## config.mk

```make
export PLATFORM = ihp-sg13g2
export DESIGN_NAME = kpd_entry_ctrl_flat
export DESIGN_NICKNAME = d
export VERILOG_FILES = /design/src/rtl/kpd_pkg.sv /design/src/rtl/kpd_entry_ctrl_if.sv /design/src/rtl/kpd_digit_buf.sv /design/src/rtl/kpd_entry_ctrl.sv /design/src/flat_wrapper.sv
export SDC_FILE = /design/constraint.sdc
export NUM_CORES = 1
export LEC_CHECK = 0
export BUFFER_PORTS_ARGS = -buffer_cell sg13g2_buf_2
export CAP_MARGIN = 20
export CORE_ASPECT_RATIO = 1.25
export CORE_MARGIN = 18
export CORE_UTILIZATION = 55
export CTS_CLUSTER_DIAMETER = 120
export DETAILED_ROUTE_END_ITERATION = 10
export GPL_TIMING_DRIVEN = 1
export HOLD_SLACK_MARGIN = 0.12
export MAX_ROUTING_LAYER = Metal4
export PLACE_DENSITY = 0.83
export SYNTH_ARGS = -nofsm -noshare
export SYNTH_HDL_FRONTEND = slang
export SYNTH_SLANG_ARGS = --single-unit
```

## constraint.sdc

```tcl
create_clock -name CLK_50M -period 2.7 [get_ports CLK_50M]
set_input_delay 0.135 -clock CLK_50M [delete_from_list [all_inputs] [get_ports CLK_50M]]
set_output_delay 0.135 -clock CLK_50M [all_outputs]
set_load 0.03 [all_outputs]
```

## src/rtl/kpd_pkg.sv

```systemverilog
// kpd_pkg: shared constants for the keypad entry controller.
//   - Key codes delivered by the keypad decoder (enter, backspace, none).
//   - FSM state encoding (2 bits) for kpd_entry_ctrl.
//   - BCD digit width and a small digit-classification helper.
// No ports; imported by kpd_entry_ctrl_if, kpd_digit_buf and kpd_entry_ctrl.
package kpd_pkg;

    localparam int unsigned DIGIT_W = 4;

    localparam logic [3:0] KEY_ENTER = 4'ha;
    localparam logic [3:0] KEY_BACK  = 4'hb;
    localparam logic [3:0] KEY_NONE  = 4'hf;

    localparam logic [1:0] ST_IDLE  = 2'd0;
    localparam logic [1:0] ST_ENTRY = 2'd1;
    localparam logic [1:0] ST_HOLD  = 2'd2;

    function automatic logic is_digit(input logic [3:0] key);
        return key <= 4'd9;
    endfunction

endpackage

```

## src/rtl/kpd_entry_ctrl_if.sv

```systemverilog
// kpd_entry_ctrl_if: valid/ready handshake carrying one completed keypad entry.
//   data  : BCD digits, last-typed digit in [3:0], unused upper digits zero
//   count : number of digits in data
//   valid : entry available, held until accepted
//   ready : consumer accepts when valid & ready
// Modports: master (entry controller side), slave (consumer side).
interface kpd_entry_ctrl_if
    import kpd_pkg::*;
#(
    parameter int unsigned N_DIGITS = 4,
    parameter int unsigned CNT_W    = 3
) ();

    logic [DIGIT_W*N_DIGITS-1:0] data;
    logic [CNT_W-1:0]            count;
    logic                        valid;
    logic                        ready;

    modport master (
        output data,
        output count,
        output valid,
        input  ready
    );

    modport slave (
        input  data,
        input  count,
        input  valid,
        output ready
    );

endinterface

```

## src/rtl/kpd_digit_buf.sv

```systemverilog
// kpd_digit_buf: N_DIGITS-deep BCD shift buffer.
//   clk, rst : clock, synchronous active-high reset
//   clear    : empty the buffer (highest priority)
//   push     : shift digit in at [3:0]; ignored when full
//   pop      : drop the digit at [3:0]; ignored when empty
//   digit    : BCD digit to push
//   digits   : buffer contents, last pushed digit in [3:0], unused upper digits zero
//   count    : number of digits held
//   full     : count == N_DIGITS
module kpd_digit_buf
    import kpd_pkg::*;
#(
    parameter int unsigned N_DIGITS = 4,
    parameter int unsigned CNT_W    = 3
) (
    input  logic                        clk,
    input  logic                        rst,
    input  logic                        clear,
    input  logic                        push,
    input  logic                        pop,
    input  logic [DIGIT_W-1:0]          digit,
    output logic [DIGIT_W*N_DIGITS-1:0] digits,
    output logic [CNT_W-1:0]            count,
    output logic                        full
);

    localparam int unsigned    BUF_W    = DIGIT_W * N_DIGITS;
    localparam logic [CNT_W-1:0] FULL_CNT = CNT_W'(N_DIGITS);

    logic [BUF_W-1:0] digits_q;
    logic [CNT_W-1:0] count_q;
    logic             empty;

    always_comb begin
        full  = (count_q == FULL_CNT);
        empty = (count_q == '0);
    end

    // Guards make the count saturate at both ends whatever the caller does.
    always_ff @(posedge clk) begin
        if (rst || clear) begin
            digits_q <= '0;
            count_q  <= '0;
        end else if (push && !full) begin
            digits_q <= (digits_q << DIGIT_W) | BUF_W'(digit);
            count_q  <= count_q + 1'b1;
        end else if (pop && !empty) begin
            digits_q <= digits_q >> DIGIT_W;
            count_q  <= count_q - 1'b1;
        end
    end

    assign digits = digits_q;
    assign count  = count_q;

endmodule

```

## src/rtl/kpd_entry_ctrl.sv

```systemverilog
// kpd_entry_ctrl: turns debounced keypad strobes into multi-digit BCD entries.
//   CLK_50M     : system clock
//   RST         : synchronous reset, active-high
//   KPD_down    : one-cycle key-press strobe
//   KPD_up      : one-cycle key-release strobe (re-arms key acceptance)
//   KPD_value   : 0-9 digit, 4'ha enter, 4'hb backspace, 4'hf none
//   entry       : completed-entry handshake (kpd_entry_ctrl_if.master)
//   DISP_digits : live buffer contents, same packing as entry.data
//   DISP_count  : live digit count
//   ERR_full    : one-cycle pulse, digit rejected because buffer is full
//   TIMEOUT     : one-cycle pulse, entry aborted after TIMEOUT_CYC idle cycles
// Optional feature macro: KPD_TIMEOUT_EN enables the idle timeout; without it
// TIMEOUT is tied to 0 and no timeout counter exists.
module kpd_entry_ctrl
    import kpd_pkg::*;
#(
    parameter int unsigned N_DIGITS    = 4,
    parameter int unsigned CNT_W       = 3,
    parameter int unsigned TIMEOUT_CYC = 250000000,
    parameter int unsigned TO_W        = 28
) (
    input  logic                        CLK_50M,
    input  logic                        RST,
    input  logic                        KPD_down,
    input  logic                        KPD_up,
    input  logic [3:0]                  KPD_value,
    kpd_entry_ctrl_if.master            entry,
    output logic [DIGIT_W*N_DIGITS-1:0] DISP_digits,
    output logic [CNT_W-1:0]            DISP_count,
    output logic                        ERR_full,
    output logic                        TIMEOUT
);

    localparam int unsigned BUF_W = DIGIT_W * N_DIGITS;

    if ((N_DIGITS < 1) || (N_DIGITS > 8)) begin : g_bad_n_digits
        $error("N_DIGITS must be 1..8");
    end
    if ((64'd1 << CNT_W) <= 64'(N_DIGITS)) begin : g_bad_cnt_w
        $error("CNT_W too narrow for N_DIGITS");
    end
    if ((64'd1 << TO_W) <= 64'(TIMEOUT_CYC)) begin : g_bad_to_w
        $error("TO_W too narrow for TIMEOUT_CYC");
    end

    logic [1:0]       state_q, state_d;
    logic             armed_q;
    logic             accept;
    logic             key_digit, key_back, key_enter;
    logic             xfer;
    logic             timeout_hit;
    logic             buf_push, buf_pop, buf_clear, buf_full;
    logic [BUF_W-1:0] buf_digits;
    logic [CNT_W-1:0] buf_count;
    logic             err_q;
    logic             valid_q;
    logic [BUF_W-1:0] data_q;
    logic [CNT_W-1:0] count_q;

    // Keys are only taken once per press (armed) and never while an entry waits in HOLD.
    always_comb begin
        accept    = KPD_down && armed_q && (KPD_value != KEY_NONE)
                    && ((state_q == ST_IDLE) || (state_q == ST_ENTRY));
        key_digit = accept && is_digit(KPD_value);
        key_back  = accept && (KPD_value == KEY_BACK);
        key_enter = accept && (KPD_value == KEY_ENTER);
        xfer      = valid_q && entry.ready;
    end

    always_comb begin
        buf_push  = key_digit && !buf_full;
        buf_pop   = key_back && (state_q == ST_ENTRY);
        buf_clear = ((state_q == ST_HOLD) && xfer) || timeout_hit;
    end

    kpd_digit_buf #(
        .N_DIGITS (N_DIGITS),
        .CNT_W    (CNT_W)
    ) u_digit_buf (
        .clk    (CLK_50M),
        .rst    (RST),
        .clear  (buf_clear),
        .push   (buf_push),
        .pop    (buf_pop),
        .digit  (KPD_value),
        .digits (buf_digits),
        .count  (buf_count),
        .full   (buf_full)
    );

    always_comb begin
        state_d = state_q;
        unique case (state_q)
            ST_IDLE: begin
                if (key_digit) state_d = ST_ENTRY;
            end
            ST_ENTRY: begin
                if (timeout_hit) begin
                    state_d = ST_IDLE;
                end else if (key_enter) begin
                    state_d = ST_HOLD;
                end else if (key_back && (buf_count == CNT_W'(1))) begin
                    state_d = ST_IDLE;
                end
            end
            ST_HOLD: begin
                if (xfer) state_d = ST_IDLE;
            end
            default: state_d = ST_IDLE;
        endcase
    end

    always_ff @(posedge CLK_50M) begin
        if (RST) begin
            state_q <= ST_IDLE;
            armed_q <= 1'b1;
            err_q   <= 1'b0;
        end else begin
            state_q <= state_d;
            err_q   <= key_digit && buf_full;
            if (KPD_up) begin
                armed_q <= 1'b1;
            end else if (accept) begin
                armed_q <= 1'b0;
            end
        end
    end

    // Entry registers are only loaded on enter, so they stay stable through HOLD.
    always_ff @(posedge CLK_50M) begin
        if (RST) begin
            valid_q <= 1'b0;
            data_q  <= '0;
            count_q <= '0;
        end else if (key_enter && (state_q == ST_ENTRY)) begin
            valid_q <= 1'b1;
            data_q  <= buf_digits;
            count_q <= buf_count;
        end else if (xfer) begin
            valid_q <= 1'b0;
        end
    end

`ifdef KPD_TIMEOUT_EN
    logic [TO_W-1:0] to_cnt_q;
    logic            timeout_q;

    // Counter sits at 0 outside ENTRY and restarts on every accepted key.
    assign timeout_hit = (state_q == ST_ENTRY) && !accept
                         && (to_cnt_q == TO_W'(TIMEOUT_CYC - 1));

    always_ff @(posedge CLK_50M) begin
        if (RST || (state_q != ST_ENTRY) || accept || timeout_hit) begin
            to_cnt_q <= '0;
        end else begin
            to_cnt_q <= to_cnt_q + 1'b1;
        end
    end

    always_ff @(posedge CLK_50M) begin
        if (RST) begin
            timeout_q <= 1'b0;
        end else begin
            timeout_q <= timeout_hit;
        end
    end

    assign TIMEOUT = timeout_q;
`else
    assign timeout_hit = 1'b0;
    assign TIMEOUT     = 1'b0;
`endif

    assign entry.valid = valid_q;
    assign entry.data  = data_q;
    assign entry.count = count_q;
    assign DISP_digits = buf_digits;
    assign DISP_count  = buf_count;
    assign ERR_full    = err_q;

endmodule

```

## src/flat_wrapper.sv

```systemverilog
// flat-port wrapper written by rule: the top's interface ports become plain ports
module kpd_entry_ctrl_flat import kpd_pkg::*;
#(
    parameter int unsigned N_DIGITS    = 4,
    parameter int unsigned CNT_W       = 3,
    parameter int unsigned TIMEOUT_CYC = 250000000,
    parameter int unsigned TO_W        = 28
)
  (CLK_50M, RST, KPD_down, KPD_up, KPD_value, DISP_digits, DISP_count, ERR_full, TIMEOUT, entry_data, entry_count, entry_valid, entry_ready);
  kpd_entry_ctrl_if #(.N_DIGITS(N_DIGITS), .CNT_W(CNT_W)) entry_i ();
  input  logic CLK_50M;
  input  logic RST;
  input  logic KPD_down;
  input  logic KPD_up;
  input  logic [3:0] KPD_value;
  output logic [DIGIT_W*N_DIGITS-1:0] DISP_digits;
  output logic [CNT_W-1:0] DISP_count;
  output logic ERR_full;
  output logic TIMEOUT;
  output wire logic [$bits(entry_i.data)-1:0] entry_data;
  output wire logic [$bits(entry_i.count)-1:0] entry_count;
  output wire logic [$bits(entry_i.valid)-1:0] entry_valid;
  input wire logic [$bits(entry_i.ready)-1:0] entry_ready;
  assign entry_data = entry_i.data;
  assign entry_count = entry_i.count;
  assign entry_valid = entry_i.valid;
  assign entry_i.ready = entry_ready;
  kpd_entry_ctrl #(.N_DIGITS(N_DIGITS), .CNT_W(CNT_W), .TIMEOUT_CYC(TIMEOUT_CYC), .TO_W(TO_W)) u_core (.CLK_50M(CLK_50M), .RST(RST), .KPD_down(KPD_down), .KPD_up(KPD_up), .KPD_value(KPD_value), .entry(entry_i), .DISP_digits(DISP_digits), .DISP_count(DISP_count), .ERR_full(ERR_full), .TIMEOUT(TIMEOUT));
endmodule
```

==> impl_metrics.tcl <==
set metrics [dict create \
    outcome "complete, no violations" \
    hold_path_startpoint "KPD_value[0]" \
    hpwl_mm 5.43 \
    wl_metal3_mm 2.95 \
    synth_seq_cells 43 \
    cpPeakStageDelay_ns 0.35 \
    hold_viol 0 \
    clock_latency_ns 0.23 \
    diodes 0 \
    crit_buf_inv 1 \
    arrival_ns 1.70 \
    period_needed_ns 1.59 \
    clock_path_buffers 2 \
    reg2reg_from "u_core.state_q[1]" \
    yosysSeqAreaShare_pct 57.0 \
    drv_cap 0 \
    final_common_cell "nand2_1" \
    worstReg2RegEnd "u_core.entry.data[9]" \
    cp-end-kind "register" \
    rsz0062_at_grt "false" \
    core_area_mm2 0.00662 \
    nets 338 \
    die-area_mm2 0.0140 \
    worstPathCellList "nand3b_1, nor4_2, nand2b_1, buf_1, nand2_1, a21oi_1" \
    synth_area_leaders "dfrbpq_1 57%, nand2_1 11%, a21oi_1 11%" \
    root_buffer "buf_4" \
    grt_pass1_vias 1749 \
    critPathSlowestCell "nand2b_1" \
    final.setup.worst_slack_ns 1.11 \
    viasPerCell 5.45 \
    relSlewSlack_pct 81.8 \
    final_cell_mix "57 x nand2_1, 48 x buf_2, 45 x a21oi_1" \
    fin_util_pct 70.0 \
    globalplace.congestion 0.592 \
    r2r_cells 6 \
    start_util_pct 55.8 \
    synth_area_mm2 0.00369 \
    finalSetupViolCount 0 \
    cts_buffers 9 \
    metal2Wirelength_mm 3.82 \
    skew_ns 0.00621 \
    path_clk_slew_ns 0.05 \
    fmax_mhz 630 \
    path_max_fanout 8 \
    ys_types 30 \
    synth_top_area_share_pct 57.0 \
    fin_crit_sh_pct 58.8 \
    cp_top_family "simple AND/OR/NAND/NOR gates" \
    place_ws_ns 1.16 \
    port_buffers 48 \
    crit_required_ns 2.81 \
    hold_class "input pin to register" \
    syn_area_per_cell_um2 16.6 \
    yosysWarnings 1 \
    post_dp_cell_area_mm2 0.00443 \
    path_class "register to register" \
    slew_viol_final 0 \
    worst_pin_slew_ns 0.457 \
    grt_usage_pct 10.3 \
    dr_total_vias 1808 \
    die_width_um 109 \
    tns_ns 0 \
    wl_mm 6.99 \
    area_growth_pct 25.4 \
    holdPathEnd "u_core.state_q[0]" \
    synth_cells 222 \
    first_pass_iters 4 \
    drv_fanout 0 \
    synth_top_cell_by_area "dfrbpq_1" \
    cts_tree "built" \
    setup.worst_path.start_class "register" \
    drc 0 \
    min_path_cells 3 \
    r2r_slack_ns 1.11 \
    antenna_found_initial 0 \
    row_count 24 \
    grt_first_pass_wirelength_mm 11.0 \
    cts.repair.resized 0 \
    routedWlPerCell_um 21.0 \
    final_layout_size_suffix_gt1_share_pct 18.4 \
    antenna_left 0 \
    grt_max_degree 9 \
    design_area_mm2 0.00463 \
    die_y_um 128 \
    htree_num_levels 3 \
    num_io_pins 50 \
    fin_hold_ws_ns 0.148 \
    leakagePower_nw 140 \
    power_density_mw_per_mm2 270 \
    nWellTaps 0 \
    ir_drop_v 0.00259 \
    grt_overflow_total 0 \
    cts_sinks 43 \
    drtIter0Drc 94 \
    metal4RoutedLength_um 220 \
]
[sequential cells by signal, summed over array words and instances (netlist names)]
register / count
u_core.ERR_full: 1
u_core.armed_q: 1
u_core.entry.count: 3
u_core.entry.data: 16
u_core.entry.valid: 1
u_core.state_q: 2
u_core.u_digit_buf.count: 3
u_core.u_digit_buf.digits: 16
[cell usage after synthesis]
master and instances:
dfrbpq_1 43, nor3_1 2, nand2b_1 7, nor2_1 3
nand4_1 1, a21oi_2 1, buf_4 1, a21o_1 2
xor2_1 1, nor4_2 1, nand3_1 2, o21ai_1 9
nor2_2 2, buf_8 1, nor4_1 3, tiehi 1
and3_1 2, or2_1 4, tielo 1, buf_1 7
or4_1 1, buf_2 3, nor2b_1 4, nand3b_1 2
a221oi_1 2, nand2_1 57, a21oi_1 45, inv_1 5
and2_1 1, a22oi_1 8
[metal layers]
layer | share of wire, % | track usage (%) | vias up
Metal2 | 55 | 20.7 | 793
Metal3 | 42 | 10.3 | 46
Metal1 | - | - | 969
Metal5 | 0 | - | -
Metal4 | 3.1 | 0 | 0
[layout make-up]
cell class,count,area (um2)
Inverter,5,27.2
Tie cell,44,319
Sequential cell,43,2110
Multi-Input combinational cell,160,1430
Clock buffer,9,131
Timing Repair Buffer,66,593
Fill cell,346,1980
Clock inverter,5,27.2
[worst max path at each step]
stage,startpoint,end,slack [ns],cells after the start
detailed placement,u_core.state_q[1],u_core.entry.data[9],1.16,6
CTS,u_core.state_q[1],u_core.entry.data[9],1.14,6
global placement,u_core.state_q[1],u_core.entry.data[5],1.26,6
global route,u_core.state_q[1],u_core.entry.data[11],0.96,6
finish,u_core.state_q[1],u_core.entry.data[9],1.11,6
floorplan,u_core.state_q[1],u_core.entry.data[4],1.53,7
[what timing repair did]
| action | CTS | global route |
|---|---|---|
| setup buffers | 0 | 0 |
| hold buffers | 3 | 0 |
| hold endpoints to repair | 4 | 0 |
[stage by stage]
stage	instances	total power [mW]
after global routing	332	1.29
final	332	1.25
after CTS	332	1.26
after floorplan	264	0.952
after global placement	315	0.981
after detailed placement	315	0.982
[kinds of logic after synthesis]
family | share of synthesized area [%]
simple gates | 20.8
other cells | 0.393
buf+inv | 3.88
xor+xnor | 0.393
flops | 57.0
compound gates | 17.5
[tightest hold or removal path, cell delays in order]
cell and delay, ns:
buf_2 0.09, o21ai_1 0.05, a221oi_1 0.07
[power breakdown]
group	switching [mW]	internal, mW
sequential	0.0107	0.876
combinational	0.0591	0.0297
clock	0.147	0.128
(Power assumes the default switching activity.)
